## config.mk

```make
export PLATFORM = asap7
export DESIGN_NAME = multicycle_control
export DESIGN_NICKNAME = d
export VERILOG_FILES = /design/src/rtl/multicycle_control.sv
export SDC_FILE = /design/constraint.sdc
export NUM_CORES = 1
export LEC_CHECK = 0
export BUFFER_PORTS_ARGS = -buffer_cell BUFx2_ASAP7_75t_R
export CELL_PAD_IN_SITES_DETAIL_PLACEMENT = 1
export CELL_PAD_IN_SITES_GLOBAL_PLACEMENT = 2
export CORE_AREA = 1 1 9.3 9.5
export CORNER = TC
export CTS_BUF_LIST = BUFx4_ASAP7_75t_R BUFx8_ASAP7_75t_R
export CTS_CLUSTER_DIAMETER = 10
export DETAILED_ROUTE_END_ITERATION = 8
export DIE_AREA = 0 0 10.3 10.5
export PLACE_DENSITY = 0.75
export SYNTH_ARGS = -nofsm -noshare
export SYNTH_HDL_FRONTEND = slang
export SYNTH_SLANG_ARGS = --single-unit
```

## constraint.sdc

```tcl
# times in ps, capacitances in fF
create_clock -name clk -period 290 [get_ports clk]
set_input_delay 29 -clock clk [delete_from_list [all_inputs] [get_ports clk]]
set_output_delay 29 -clock clk [all_outputs]
set_load 3 [all_outputs]
```

## src/rtl/multicycle_control.sv

```systemverilog
// Multi-cycle sequencer for the lw/sw/R-type/beq subset of RV32I.
// The state register and the 8-bit wait counter are the only flops. Every
// control output is a combinational decode of the current state, plus Zero
// and mem_ready where the datapath needs them in the same cycle.
//
// Memory handshake: mem_req (with MemWrite/AdrSrc) is held steady while the
// FSM sits in FETCH, MEMRD or MEMWR. The access completes in the cycle where
// mem_req and mem_ready are both high. If mem_ready has not arrived by the
// TIMEOUT_CYCLES-th cycle in one of those states, the FSM traps into FAULT.
// mem_ready is ignored in every other state.
//
// The fault cause is held by splitting FAULT into two encodings, so no extra
// flop is needed. state_dbg exposes the raw state encoding for checkers.
module multicycle_control #(
    parameter int TIMEOUT_CYCLES = 15
) (
    input  logic        clk,
    input  logic        rst_n,
    input  logic [31:0] Instr,
    input  logic        Zero,
    input  logic        mem_ready,
    output logic        mem_req,
    output logic        MemWrite,
    output logic        AdrSrc,
    output logic        IRWrite,
    output logic        PCWrite,
    output logic        RegWrite,
    output logic [1:0]  ALUsrcA,
    output logic [1:0]  ALUsrcB,
    output logic [1:0]  ImmSrc,
    output logic [2:0]  ALUctrl,
    output logic [1:0]  ResultSrc,
    output logic        instr_done,
    output logic        fault,
    output logic [1:0]  fault_code,
    output logic [3:0]  state_dbg
);

    typedef enum logic [3:0] {
        START     = 4'd0,
        FETCH     = 4'd1,
        DECODE    = 4'd2,
        MEMADR    = 4'd3,
        MEMRD     = 4'd4,
        MEMWB     = 4'd5,
        MEMWR     = 4'd6,
        EXECR     = 4'd7,
        ALUWB     = 4'd8,
        BEQ       = 4'd9,
        FAULT_ILL = 4'd10,
        FAULT_TMO = 4'd11
    } state_t;

    localparam logic [7:0] TMO_LAST = 8'(TIMEOUT_CYCLES - 1);

    localparam logic [2:0] ALU_ADD = 3'b000;
    localparam logic [2:0] ALU_SUB = 3'b001;
    localparam logic [2:0] ALU_AND = 3'b010;
    localparam logic [2:0] ALU_OR  = 3'b011;
    localparam logic [2:0] ALU_SLT = 3'b101;

    state_t      state;
    state_t      state_next;
    logic [7:0]  wait_cnt;

    logic [6:0]  op;
    logic [2:0]  funct3;
    logic [6:0]  funct7;
    logic        waiting;
    logic        timeout;
    logic        rtype_ok;
    logic        unused_instr;

    assign op           = Instr[6:0];
    assign funct3       = Instr[14:12];
    assign funct7       = Instr[31:25];
    assign unused_instr = ^{Instr[24:15], Instr[11:7]};
    assign state_dbg    = state;

    // Memory-wait states and the cycle in which a missing mem_ready traps.
    assign waiting = (state == FETCH) || (state == MEMRD) || (state == MEMWR);
    assign timeout = waiting && !mem_ready && (wait_cnt == TMO_LAST);

    // Legal R-type: add/sub/slt/or/and; funct7=0100000 only for sub.
    always_comb begin
        rtype_ok = 1'b0;
        if (funct3 == 3'b000 || funct3 == 3'b010 ||
            funct3 == 3'b110 || funct3 == 3'b111) begin
            rtype_ok = (funct7 == 7'b0000000) ||
                       (funct7 == 7'b0100000 && funct3 == 3'b000);
        end
    end

    // Next-state selection; mem_ready wins over the timeout in the same cycle.
    always_comb begin
        state_next = state;
        case (state)
            START:  state_next = FETCH;
            FETCH: begin
                if (mem_ready)    state_next = DECODE;
                else if (timeout) state_next = FAULT_TMO;
            end
            DECODE: begin
                if ((op == 7'b0000011 || op == 7'b0100011) && funct3 == 3'b010)
                    state_next = MEMADR;
                else if (op == 7'b0110011 && rtype_ok)
                    state_next = EXECR;
                else if (op == 7'b1100011 && funct3 == 3'b000)
                    state_next = BEQ;
                else
                    state_next = FAULT_ILL;
            end
            // Instr[5] separates sw (0100011) from lw (0000011).
            MEMADR: state_next = Instr[5] ? MEMWR : MEMRD;
            MEMRD: begin
                if (mem_ready)    state_next = MEMWB;
                else if (timeout) state_next = FAULT_TMO;
            end
            MEMWB:  state_next = FETCH;
            MEMWR: begin
                if (mem_ready)    state_next = FETCH;
                else if (timeout) state_next = FAULT_TMO;
            end
            EXECR:     state_next = ALUWB;
            ALUWB:     state_next = FETCH;
            BEQ:       state_next = FETCH;
            FAULT_ILL: state_next = FAULT_ILL;
            FAULT_TMO: state_next = FAULT_TMO;
            default:   state_next = START;
        endcase
    end

    // State and wait counter; the counter restarts on every state change.
    always_ff @(posedge clk or negedge rst_n) begin
        if (!rst_n) begin
            state    <= START;
            wait_cnt <= 8'd0;
        end else begin
            state <= state_next;
            if (waiting && state_next == state)
                wait_cnt <= wait_cnt + 8'd1;
            else
                wait_cnt <= 8'd0;
        end
    end

    // Control decode; anything not driven in a state stays 0.
    always_comb begin
        mem_req    = 1'b0;
        MemWrite   = 1'b0;
        AdrSrc     = 1'b0;
        IRWrite    = 1'b0;
        PCWrite    = 1'b0;
        RegWrite   = 1'b0;
        ALUsrcA    = 2'b00;
        ALUsrcB    = 2'b00;
        ImmSrc     = 2'b00;
        ALUctrl    = ALU_ADD;
        ResultSrc  = 2'b00;
        instr_done = 1'b0;
        fault      = 1'b0;
        fault_code = 2'b00;
        case (state)
            FETCH: begin
                mem_req   = 1'b1;
                ALUsrcB   = 2'b10;
                ResultSrc = 2'b10;
                IRWrite   = mem_ready;
                PCWrite   = mem_ready;
            end
            DECODE: begin
                // Branch target PC+immB is computed here into ALUOut.
                ALUsrcA = 2'b01;
                ALUsrcB = 2'b01;
                ImmSrc  = 2'b10;
            end
            MEMADR: begin
                ALUsrcA = 2'b10;
                ALUsrcB = 2'b01;
                ImmSrc  = Instr[5] ? 2'b01 : 2'b00;
            end
            MEMRD: begin
                mem_req = 1'b1;
                AdrSrc  = 1'b1;
            end
            MEMWB: begin
                ResultSrc  = 2'b01;
                RegWrite   = 1'b1;
                instr_done = 1'b1;
            end
            MEMWR: begin
                mem_req    = 1'b1;
                MemWrite   = 1'b1;
                AdrSrc     = 1'b1;
                instr_done = mem_ready;
            end
            EXECR: begin
                ALUsrcA = 2'b10;
                case (funct3)
                    3'b000:  ALUctrl = Instr[30] ? ALU_SUB : ALU_ADD;
                    3'b010:  ALUctrl = ALU_SLT;
                    3'b110:  ALUctrl = ALU_OR;
                    3'b111:  ALUctrl = ALU_AND;
                    default: ALUctrl = ALU_ADD;
                endcase
            end
            ALUWB: begin
                RegWrite   = 1'b1;
                instr_done = 1'b1;
            end
            BEQ: begin
                ALUsrcA    = 2'b10;
                ALUctrl    = ALU_SUB;
                PCWrite    = Zero;
                instr_done = 1'b1;
            end
            FAULT_ILL: begin
                fault      = 1'b1;
                fault_code = 2'b01;
            end
            FAULT_TMO: begin
                fault      = 1'b1;
                fault_code = 2'b10;
            end
            default: ;
        endcase
    end

endmodule

```

## Yosys cells after proc, flatten, opt, wreduce, memory -nomap -nowiden

Index checks and enable logic that the tools add are counted.

| word-level totals | value |
|---|---|
| flip-flop bits (word level) | 12 |
| input port bits | 36 |
| output and inout bits | 25 |
| word-level logic and storage cells | 78 |

| operators by class | value |
|---|---|
| $add $sub $neg | 1 |
| eq/ne operators | 21 |
| muxes and demuxes | 28 |
| reductions and logical operators | 26 |

Operators by type and width:

| cell | number |
|---|---|
| $pmux W4 S9 | 1 |
| $mux W4 | 6 |
| $eq A7 B6 Y1 const B | 3 |
| $pmux W2 S2 | 5 |
| $eq A4 B3 Y1 const B | 4 |
| $eq A4 B4 Y1 const B | 4 |
| $pmux W3 S4 | 1 |
| $mux W1 | 9 |
| $reduce_or A3 Y1 | 3 |
| $add A8 B1 Y8 const B | 1 |
| $eq A4 B2 Y1 const B | 2 |
| $eq A8 B4 Y1 const B | 1 |
| $mux W8 | 1 |
| $reduce_or A2 Y1 | 4 |
| $eq A7 B2 Y1 const B | 1 |
| $eq A7 B7 Y1 const B | 1 |
| $logic_and A1 B1 Y1 | 7 |
| $logic_not A7 Y1 | 1 |
| $logic_or A1 B1 Y1 | 7 |
| $eq A3 B3 Y1 const B | 2 |
| $pmux W3 S2 | 1 |
| $eq A4 B1 Y1 const B | 1 |
| $eq A4 B4 Y1 | 1 |
| $logic_not A4 Y1 | 1 |
| other kinds (6) | 8 |

## Logic depth before layout (Yosys ltp)

Gate-level depths: netlist (run 1).

| logic depth | value |
|---|---|
| depth after elaboration | 12 |
| gate-level depth with buffers | 8 |
| gate-level depth less buffers | 6 |

## Worst setup path after synthesis (run 1)

OpenSTA, ideal clock, no wires.

| path | value |
|---|---|
| path type | flip-flop to flip-flop |
| from | register state[1], in the netlist state_dbg[1] |
| to | register wait_cnt[0] |
| library setup time | 8.5 ps |
| arrival time | 298.0 ps |
| required time | 281.5 ps |
| setup slack | -16.5 ps |
| stages on the path, launching flop included | 9 |
| path buffers | 2 |
| period minus slack after synthesis | 306.5 ps |
| cell sequence | DFFASRHQNx1 -> BUFx12f -> INVx8 -> AND4x1 -> BUFx6f -> OA21x2 -> AOI211x1 -> OA211x2 -> OA211x2 |

| between the ends | value |
|---|---|
| cells in the longest elaborated chain, start to end | 11 |
| elaborated cells between the ends (all ways) | 25 |
| classes of those cells | 12 x eq/ne; 6 x mux; 7 x reduce/logical |

Ends and longest elaborated chain:

| item | line | source |
|---|---|---|
| from (decl) | 62 | `state_t state;` |
| from (signal assigned) | 139 | `state <= state_next;` |
| $eq A4 B1 Y1 / $eq A4 B3 Y1 (equally long branches) | 81, 97 |  |
| $logic_or A1 B1 Y1 (2 in series) | 81 | `assign waiting = (state == FETCH) \|\| (state == MEMRD) \|\| (state == MEMWR);` |
| $logic_and A1 B1 Y1 (2 in series) | 82 | `assign timeout = waiting && !mem_ready && (wait_cnt == TMO_LAST);` |
| $mux W4 | 101, 117, 122 |  |
| $mux W4 (on tied branches) | 100, 116, 121 |  |
| $pmux W4 S9 | 97 | `case (state)` |
| $eq A4 B4 Y1 | 140 | `if (waiting && state_next == state)` |
| $logic_and A1 B1 Y1 * | 140 |  |
| $mux W8 * | 140 |  |
| to (signal assigned) | 141 | `wait_cnt <= wait_cnt + 8'd1;` |
| to (decl) | 64 | `logic [7:0] wait_cnt;` |

Every way passes the cells marked *; elsewhere a longest branch is shown, timed or not.

## Worst setup path in the final report (run 1)

| path | value |
|---|---|
| from | register wait_cnt[0] |
| to | register wait_cnt[2] |

| between the ends | value |
|---|---|
| cells in the longest elaborated chain, start to end | 8 |
| elaborated cells between the ends (all ways) | 11 |
| classes of those cells | 1 x add/sub; 2 x eq/ne; 6 x mux; 2 x reduce/logical |

Ends and longest elaborated chain:

| item | line |
|---|---|
| $eq A8 B4 Y1 | 82 |
| $logic_and A1 B1 Y1 | 82 |
| $mux W4 | 101, 117, 122 |
| $mux W4 (on tied branches) | 100, 116, 121 |
| $pmux W4 S9 | 97 |
| $eq A4 B4 Y1 | 140 |
| $logic_and A1 B1 Y1 | 140 |
| $mux W8 * | 140 |

Marked as above.

==> results of run 1 <==
==> cell usage in the layout (no fill, tap or decap), types with 3 or more instances in the layout <==
cell type | synthesis | routed
OR2x2 | 5 | 5
AND3x1 | 9 | 7
OA211x2 | 19 | 19
BUFx2 | 6 | 38
TIEHIx1 | 1 | 12
OR4x1 | 3 | 3
AND4x1 | 4 | 4
AO21x1 | 9 | 8
NAND2x1 | 4 | 4
OAI21x1 | 3 | 3
INVx1 | 11 | 11
BUFx6f | 4 | 12
AND2x2 | 19 | 17
NOR2x1 | 5 | 4
DFFASRHQNx1 | 12 | 12
BUFx3 | 1 | 41
OA21x2 | 4 | 4
OR3x1 | 7 | 7
BUFx4 | 0 | 3
XOR2x2 | 4 | 4
==> tightest hold or removal path, delay by kind of cell <==
family / cells / cell delay (ps)
buffers and inverters: 3 / 63
==> metal layers <==
layer	GRT usage [%]	share of wire (%)	vias up
M3	11.89	49	84
M2	12.38	41	947
M1	-	-	701
M6	0	0	0
M4	1.837	6.0	28
M7	0	0	-
M5	1.638	3.6	0
==> power by group <==
| group | internal (mW) | total (mW) | switching [mW] |
|---|---|---|---|
| clock | 0.0301 | 0.0475 | 0.0174 |
| sequential | 0.0487 | 0.0571 | 0.00842 |
| combinational | 0.232 | 0.435 | 0.203 |
==> through the flow <==
stage | hold WS (ps) | util (%) | instances | worst slack [ps] | TNS [ps]
after floorplan | 7.837 | - | 158 | -9.137 | -72.92
after CTS | 11.90 | 38.69 | 298 | 0.1857 | 0
after detailed placement | 34.91 | 36.73 | 289 | -12.64 | -97.33
after global routing | 10.64 | 40.25 | 303 | -7.243 | -55.96
final | 10.85 | 40.25 | 303 | -0.3441 | -0.6708
after global placement | 34.76 | 36.73 | 289 | -11.52 | -89.49
==> final cells by class <==
cell class | count | share of cell area, %
repair buffers | 91 | 29.13
inverters | 14 | 2.672
multi-input cells | 108 | 41.75
clock buffers | 4 | 1.729
well taps | 62 | 6.496
tie cells | 12 | 1.886
flip-flops and latches | 12 | 16.34
==> registers in the layout, indices dropped and copies added (netlist names) <==
register	count
state_dbg	4
wait_cnt	8
==> synthesized netlist by cell type, types with 2 or more instances <==
cell	count	area (um^2)
NOR2x1	5	0.4374
NAND2x1	4	0.3499
AO32x1	2	0.2333
OR4x1	3	0.3062
XOR2x2	4	0.6415
AND3x1	9	0.7873
AND2x2	19	1.662
OR5x1	2	0.2333
OA211x2	19	2.216
OR3x1	7	0.6124
OA21x2	4	0.4082
OAI21x1	3	0.3499
BUFx2	6	0.4374
OR2x2	5	0.4374
AND4x1	4	0.4082
AO21x1	9	0.7873
INVx1	11	0.4811
DFFASRHQNx1	12	4.549
BUFx6f	4	0.5832
INVx2	2	0.1166
==> worst max-delay path by stage <==
| stage | from | to | slack [ps] | cells after the start |
|---|---|---|---|---|
| floorplan | state_dbg[1] | wait_cnt[0] | -9 | 8 |
| global placement | Instr[27] | wait_cnt[7] | -12 | 8 |
| detailed placement | Instr[27] | wait_cnt[4] | -13 | 8 |
| CTS | state_dbg[0] | IRWrite | 0.2 | 7 |
| global route | wait_cnt[0] | wait_cnt[4] | -7 | 7 |
| finish | wait_cnt[0] | wait_cnt[2] | -0.3 | 7 |
==> what timing repair did <==
action / CTS / global route
hold buffers: 2 / 0
resized for setup: 14 / 17
setup buffers: 4 / 6
endpoints found under the hold margin: 12 / 0
setup endpoints to repair: 13 / 17
pin swaps: 5 / 14
==> logic make-up after synthesis <==
logic type / after synthesis
AO/OA/AOI/OAI: 42
XOR/XNOR: 5
buffers and inverters: 26
flip-flops: 12
other: 1
AND/OR/NAND/NOR: 61
==> flow_summary.ini, run 1 <==
[yosys]
yosys_warnings = 1
ys_seq_area_share_pct = 25.45
synth_ff_type = DFFASRHQNx1
synth-compound-area-share_pct = 26.51
async_flop_share_pct = 100.0
synthAdderAreaFrac_pct = 0
synth_cell_types = 33
ys_seq_elements = 12
synthSimpleGateAreaFrac_pct = 31.48
synth_area_um2 = 17.88
synth_xor_area_share_pct = 4.486
netlist_instances = 147
syn_area_per_cell_um2 = 0.1216
synth_comb_area_leader = simple AND/OR/NAND/NOR gates

[critical_path]
startpoint_type = flop
critPathMaxStageDelay_ps = 67
regToRegStartpoint = wait_cnt[0]
cp.buffers_inverters = 1
crit_family = compound AO/OA/AOI/OAI gates
crit_required_ps = 334
crit_chain = AND4x1 -> AND4x2 -> OA211x2 -> BUFx3 -> OAI22x1 -> AO21x2 -> OA211x2
rr_worst_depth = 7
crit_top_cell = OA211x2
r2r_slack_ps = -0.3
path_class = reg2reg
reg2reg_to = wait_cnt[2]
cp.arrival_ps = 334
cp-end-kind = flop
crit_slowest_cell = DFFASRHQNx1
path_max_fanout = 8

[finish]
nFillCells = 481
multi_input_area_um2 = 11.62
area_growth_pct = 55.71
diodes = 0
drive_above_1_share_pct = 65.98
finalInstanceArea_um2 = 27.83
regArea_um2 = 4.549
nets = 278

[run_status]
status = finished, violations left
violations = setup timing

[floorplanning]
die_w_um = 10.30
initial_core_util_pct = 25.85
io_pins = 61
dieArea_um2 = 108.2
coreArea_um2 = 69.15
dieHeight_um = 10.50
rows = 31

[route]
drt_iter0_drc = 68
m2_length_um = 207
route.m4.wl_um = 30
first_pass_iters = 3
routedWlPerCell_um = 1.653
vias = 1760
wl_m3_um = 244
routed_via_density = 5.809
finalWirelength_um = 501
drc = 0
ant_nets = 0

[power_and_ir_drop]
p_leak_nw = 28.31
total_power_mw = 0.5399
p_per_area_mw_per_mm2 = 19400
peakVddDrop_mv = 3.429

[clock_tree]
cts_tree = done
clock-root-buffer = BUFx4
ctsHtreeMaxLevel = 1
clk_pin_slew_ps = 17
insertion_delay_ps = 49
cts_sinks = 12
numCtsBuffers = 3
cts_max_path_buffers = 2

[sta]
hold_viol_final = 0
setup_slack_ps = -0.3441
grt_setup_unrepaired = yes
clock_skew_ps = 1.866
relSlewSlack_pct = 82.96
slew_violations = 0
setup_viol = 2
worstMarginPinSlew_ps = 54.53
max_freq_ghz = 3.444
min_period_ps = 290.3
fin_crit_sh_pct = 100.1

[grt]
grt_pass1_vias = 1773
grt_max_degree = 15
grtUsageTotal_pct = 5.736
grt-ovfl-total = 0
grt_pass1_wl_um = 820

[place]
hpwl_um = 394.7
place_area_um2 = 25.40
io_buffers = 45
gp_congestion = 0.5471

[min_path]
hold_class = in2async

[job]
cap_violations = 0
Note: power is estimated with default switching activity, not from simulation.
==> run 2, diff against run 1 <==
- CORE_AREA: 1 1 9.3 9.5 -> 1 1 8.9 9.1
- DIE_AREA: 0 0 10.3 10.5 -> 0 0 9.9 10.1
- PLACE_DENSITY: 0.75 -> 0.79
- SKIP_CTS_REPAIR_TIMING: default -> 1
- clock period: 290 -> 340 ps (I/O delays scaled with it)
==> run 2 against run 1 <==
- the run now ends clean
- cell area decreased by 16%
- worst setup slack improved by 19 ps
- global-route usage decreased by 0.42 points
- critical path depth decreased by 1
- register-to-register slack improved by 23 ps
- clock skew decreased by 0.063 ps
- clock power decreased by 40%
- flip-flop and latch count unchanged
- clock-buffer cell count decreased by 1
- die area decreased by 7.5%
- critical endpoint is now ALUsrcA[1]
- largest power group unchanged
==> flow_summary.ini, run 2 (synthesis gave the netlist of run 1 again) <==
[place]
gp_congestion = 0.5192
pre_cts_slack_ps = 19.68
io_buffers = 45
hpwl_um = 352.1
place_area_um2 = 22.74

[job]
cap_violations = 0

[sta]
worstMarginPinSlew_ps = 88.80
hold_viol_final = 0
holdWs_ps = 2.247
fin_tns_setup_ps = 0
clock_skew_ps = 1.803
setup_viol = 0
min_period_ps = 321.3
relSlewSlack_pct = 72.25
setup_slack_ps = 18.73
max_freq_ghz = 3.113
slew_violations = 0
fin_crit_sh_pct = 94.49
grt_setup_unrepaired = no

[critical_path]
path_max_fanout = 14
regToRegStartpoint = wait_cnt[0]
crit_required_ps = 306
r2r_slack_ps = 23
startpoint_type = flop
path_class = reg2out
cp.arrival_ps = 287
reg2reg_to = wait_cnt[4]
rr_worst_depth = 6
cp-end-kind = primary output

[finish]
regArea_um2 = 4.549
final_common_cell = BUFx2
diodes = 0
mostFrequentLayoutCells = BUFx2 (46), AND2x2 (19), OA211x2 (19), DFFASRHQNx1 (12), TIEHIx1 (12)
regMostFlops = wait_cnt
area_growth_pct = 30.34
largest_register_ffs = 8
finalInstanceArea_um2 = 23.30
nFillCells = 418
fin_util_pct = 38.00
nets = 244
multi_input_area_um2 = 11.17
drive_above_1_share_pct = 57.77

[clock_tree]
cts_tree = done
insertion_delay_ps = 48
cts_max_path_buffers = 2
ctsHtreeMaxLevel = 1
numCtsBuffers = 3
clk_pin_slew_ps = 16
cts_sinks = 12
clock-root-buffer = BUFx4

[route]
finalWirelength_um = 435
vias = 1594
ant_nets = 0
routedWlPerCell_um = 1.648
drt_iter0_drc = 46
first_pass_iters = 2
drc = 0
routed_via_density = 6.038

[grt]
grt_pass1_vias = 1618
grt_pass1_wl_um = 697
grt-ovfl-total = 0
grtUsageTotal_pct = 5.316
grt_max_degree = 15

[floorplanning]
initial_core_util_pct = 29.16
die_w_um = 9.900
dieArea_um2 = 99.99
dieHeight_um = 10.10
coreArea_um2 = 61.31
rows = 29
io_pins = 61

[power_and_ir_drop]
peakVddDrop_mv = 2.103
p_per_area_mw_per_mm2 = 14940
p_leak_nw = 20.15

[min_path]
hold_class = in2async

[run_status]
status = completed
-- run 2: worst max-delay path by stage --
stage | from | end | cells past startpoint
2_1_floorplan | state_dbg[1] | wait_cnt[0] | 8
3_3_place_gp | Instr[27] | wait_cnt[0] | 7
3_5_place_dp | Instr[27] | wait_cnt[4] | 7
4_1_cts | state_dbg[0] | IRWrite | 6
5_1_grt | state_dbg[3] | ALUsrcA[1] | 6
6_report | state_dbg[3] | ALUsrcA[1] | 6
-- run 2: critical path: stages, from the launching register on --
cell,delay [ps]
DFFASRHQNx1,89
INVx1,23
BUFx3,33
AND2x2,28
AO21x1,22
AND2x2,19
BUFx2,23
-- run 2: stage by stage --
stage,cells,power [mW]
2_1_floorplan,158,0.2693
3_3_place_gp,258,0.3170
3_5_place_dp,258,0.3158
4_1_cts,261,0.3445
5_1_grt,264,0.3628
6_report,264,0.3481
-- run 2: layout make-up --
| class | instances | share of cell area (%) |
|---|---|---|
| Clock buffer | 3 | 1.314 |
| Inverter | 14 | 3.191 |
| Multi-Input combinational cell | 108 | 47.94 |
| Sequential cell | 12 | 19.52 |
| Tap cell | 58 | 7.259 |
| Tie cell | 12 | 2.253 |
| Timing Repair Buffer | 57 | 18.52 |
-- run 2: report_power, final --
group          switching (mW)  internal (mW)  total (mW)
Clock                  0.0129         0.0159      0.0287
Combinational           0.143          0.122       0.265
Sequential             0.0124         0.0416      0.0540
-- run 2: per-layer routing --
layer / wire (um) / GRT usage [%] / up-vias / share of wire (%)
M3: 214 / 11.20 / 74 / 49
M4: 33 / 1.906 / 29 / 7.6
M5: 20 / 2.114 / 0 / 4.6
M7: 0 / 0 / - / 0
M1: - / - / 633 / -
M2: 166 / 10.62 / 858 / 38
M6: 0 / 0 / 0 / 0
==> run 3, diff against run 2 <==
- HOLD_SLACK_MARGIN: default -> 5.0
==> run 3 against run 2 <==
- via count grew 0.25%
- die area is the same
- clock-buffer cell count is the same
- maximum frequency grew 0.37%
- critical path type unchanged
- critical endpoint unchanged
==> flow_summary.ini, run 3 (synthesis gave the netlist of run 1 again) <==
[finish]
diodes = 0
instances_no_fill = 265
final_common_cell = BUFx2
nets = 245
nFillCells = 417
area_growth_pct = 30.75
fin_util_pct = 38.12
drive_above_1_share_pct = 57.97
mostFrequentLayoutCells = BUFx2 (47), AND2x2 (19), OA211x2 (19), DFFASRHQNx1 (12), TIEHIx1 (12)
regMostFlops = wait_cnt
largest_register_ffs = 8

[grt]
grt_max_degree = 15
grt-ovfl-total = 0
grt_pass1_wl_um = 697
grtUsageTotal_pct = 5.316
grt_pass1_vias = 1618

[power_and_ir_drop]
peakVddDrop_mv = 2.097
p_sw_mw = 0.1676
intPower_mw = 0.1800
sw_frac_of_total_pct = 48.22
share_comb_of_total_power_pct = 76.2
p_per_area_mw_per_mm2 = 14880
power_frac_seq_pct = 15.5
p_leak_nw = 20.22
total_power_mw = 0.3477
p_clk_share_pct = 8.3

[min_path]
hold_class = in2async

[route]
ant_nets = 0
first_pass_iters = 2
drc = 0
route.m4.wl_um = 34
m2_length_um = 161
routed_via_density = 6.030
vias = 1598
wl_m3_um = 215
drt_iter0_drc = 48
routedWlPerCell_um = 1.626
finalWirelength_um = 431

[critical_path]
rr_worst_depth = 6
path_class = reg2out
reg2reg_to = wait_cnt[4]
startpoint_type = flop
endpoint = ALUsrcA[1]
critical_path.startpoint = state_dbg[3]
regToRegStartpoint = wait_cnt[0]
r2r_slack_ps = 23
crit_required_ps = 306
cp-end-kind = primary output
cp.arrival_ps = 286
path_max_fanout = 14

[place]
hpwl_um = 352.1
dp_cells = 258
pre_cts_slack_ps = 19.68
io_buffers = 45
gp_congestion = 0.5192

[floorplanning]
dieHeight_um = 10.10
initial_core_util_pct = 29.16
dieArea_um2 = 99.99
rows = 29
die_w_um = 9.900
coreArea_um2 = 61.31
io_pins = 61

[sta]
hold_viol_final = 0
grt_setup_unrepaired = no
worstMarginPinSlew_ps = 88.59
slew_violations = 0
fin_tns_setup_ps = 0
min_period_ps = 320.1
setup_viol = 0
setup_slack_ps = 19.91
relSlewSlack_pct = 72.32
fin_crit_sh_pct = 94.14
max_freq_ghz = 3.124
clock_skew_ps = 1.509

[clock_tree]
ctsHtreeMaxLevel = 1
numCtsBuffers = 3
clock-root-buffer = BUFx4
clk_pin_slew_ps = 16
cts_sinks = 12
cts_tree = done
cts_max_path_buffers = 2
insertion_delay_ps = 48

[job]
cap_violations = 0

[run_status]
status = completed
## run 3: stage by stage
step	hold WS [ps]	cell area, um^2
2_1_floorplan	12.84	18.36
3_3_place_gp	39.79	22.74
3_5_place_dp	39.62	22.74
4_1_cts	-12.73	23.05
5_1_grt	19.36	23.37
6_report	17.31	23.37
## run 3: power groups by stage
stage                     registers (mW)  clock network, mW  logic (mW)
after floorplan                   0.0488                  0       0.220
after global placement            0.0578                  0       0.259
after detailed placement          0.0575                  0       0.258
after CTS                         0.0567             0.0289       0.259
after global routing              0.0551             0.0302       0.278
final                             0.0540             0.0287       0.265
## run 3: how the worst min path moves through the flow
| stage | start | to | cells after the start |
|---|---|---|---|
| finish | rst_n | wait_cnt[1] | 3 |
| floorplan | rst_n | state_dbg[0] | 0 |
| detailed placement | rst_n | wait_cnt[1] | 1 |
| global placement | rst_n | wait_cnt[1] | 1 |
| global route | rst_n | wait_cnt[1] | 3 |
| CTS | rst_n | wait_cnt[1] | 1 |
## run 3: routing by layer
| metal | share of wire, % | track usage, % |
|---|---|---|
| M7 | 0 | 0 |
| M2 | 37 | 10.62 |
| M4 | 7.9 | 1.906 |
| M5 | 4.6 | 2.114 |
| M3 | 50 | 11.20 |
| M6 | 0 | 0 |
## run 3: area by class of cell
cell class / instances / area [um^2] / share of cell area (%)
flip-flops and latches: 12 / 4.549 / 19.46
clock buffers: 3 / 0.3062 / 1.310
inverters: 14 / 0.7436 / 3.182
multi-input cells: 108 / 11.17 / 47.79
repair buffers: 58 / 4.389 / 18.78
well taps: 58 / 1.691 / 7.236
tie cells: 12 / 0.5249 / 2.246
## run 3: critical path, cell delays in order (launching register included)
cell         delay [ps]
DFFASRHQNx1          88
INVx1                22
BUFx3                32
AND2x2               28
AO21x1               22
AND2x2               19
BUFx2                23
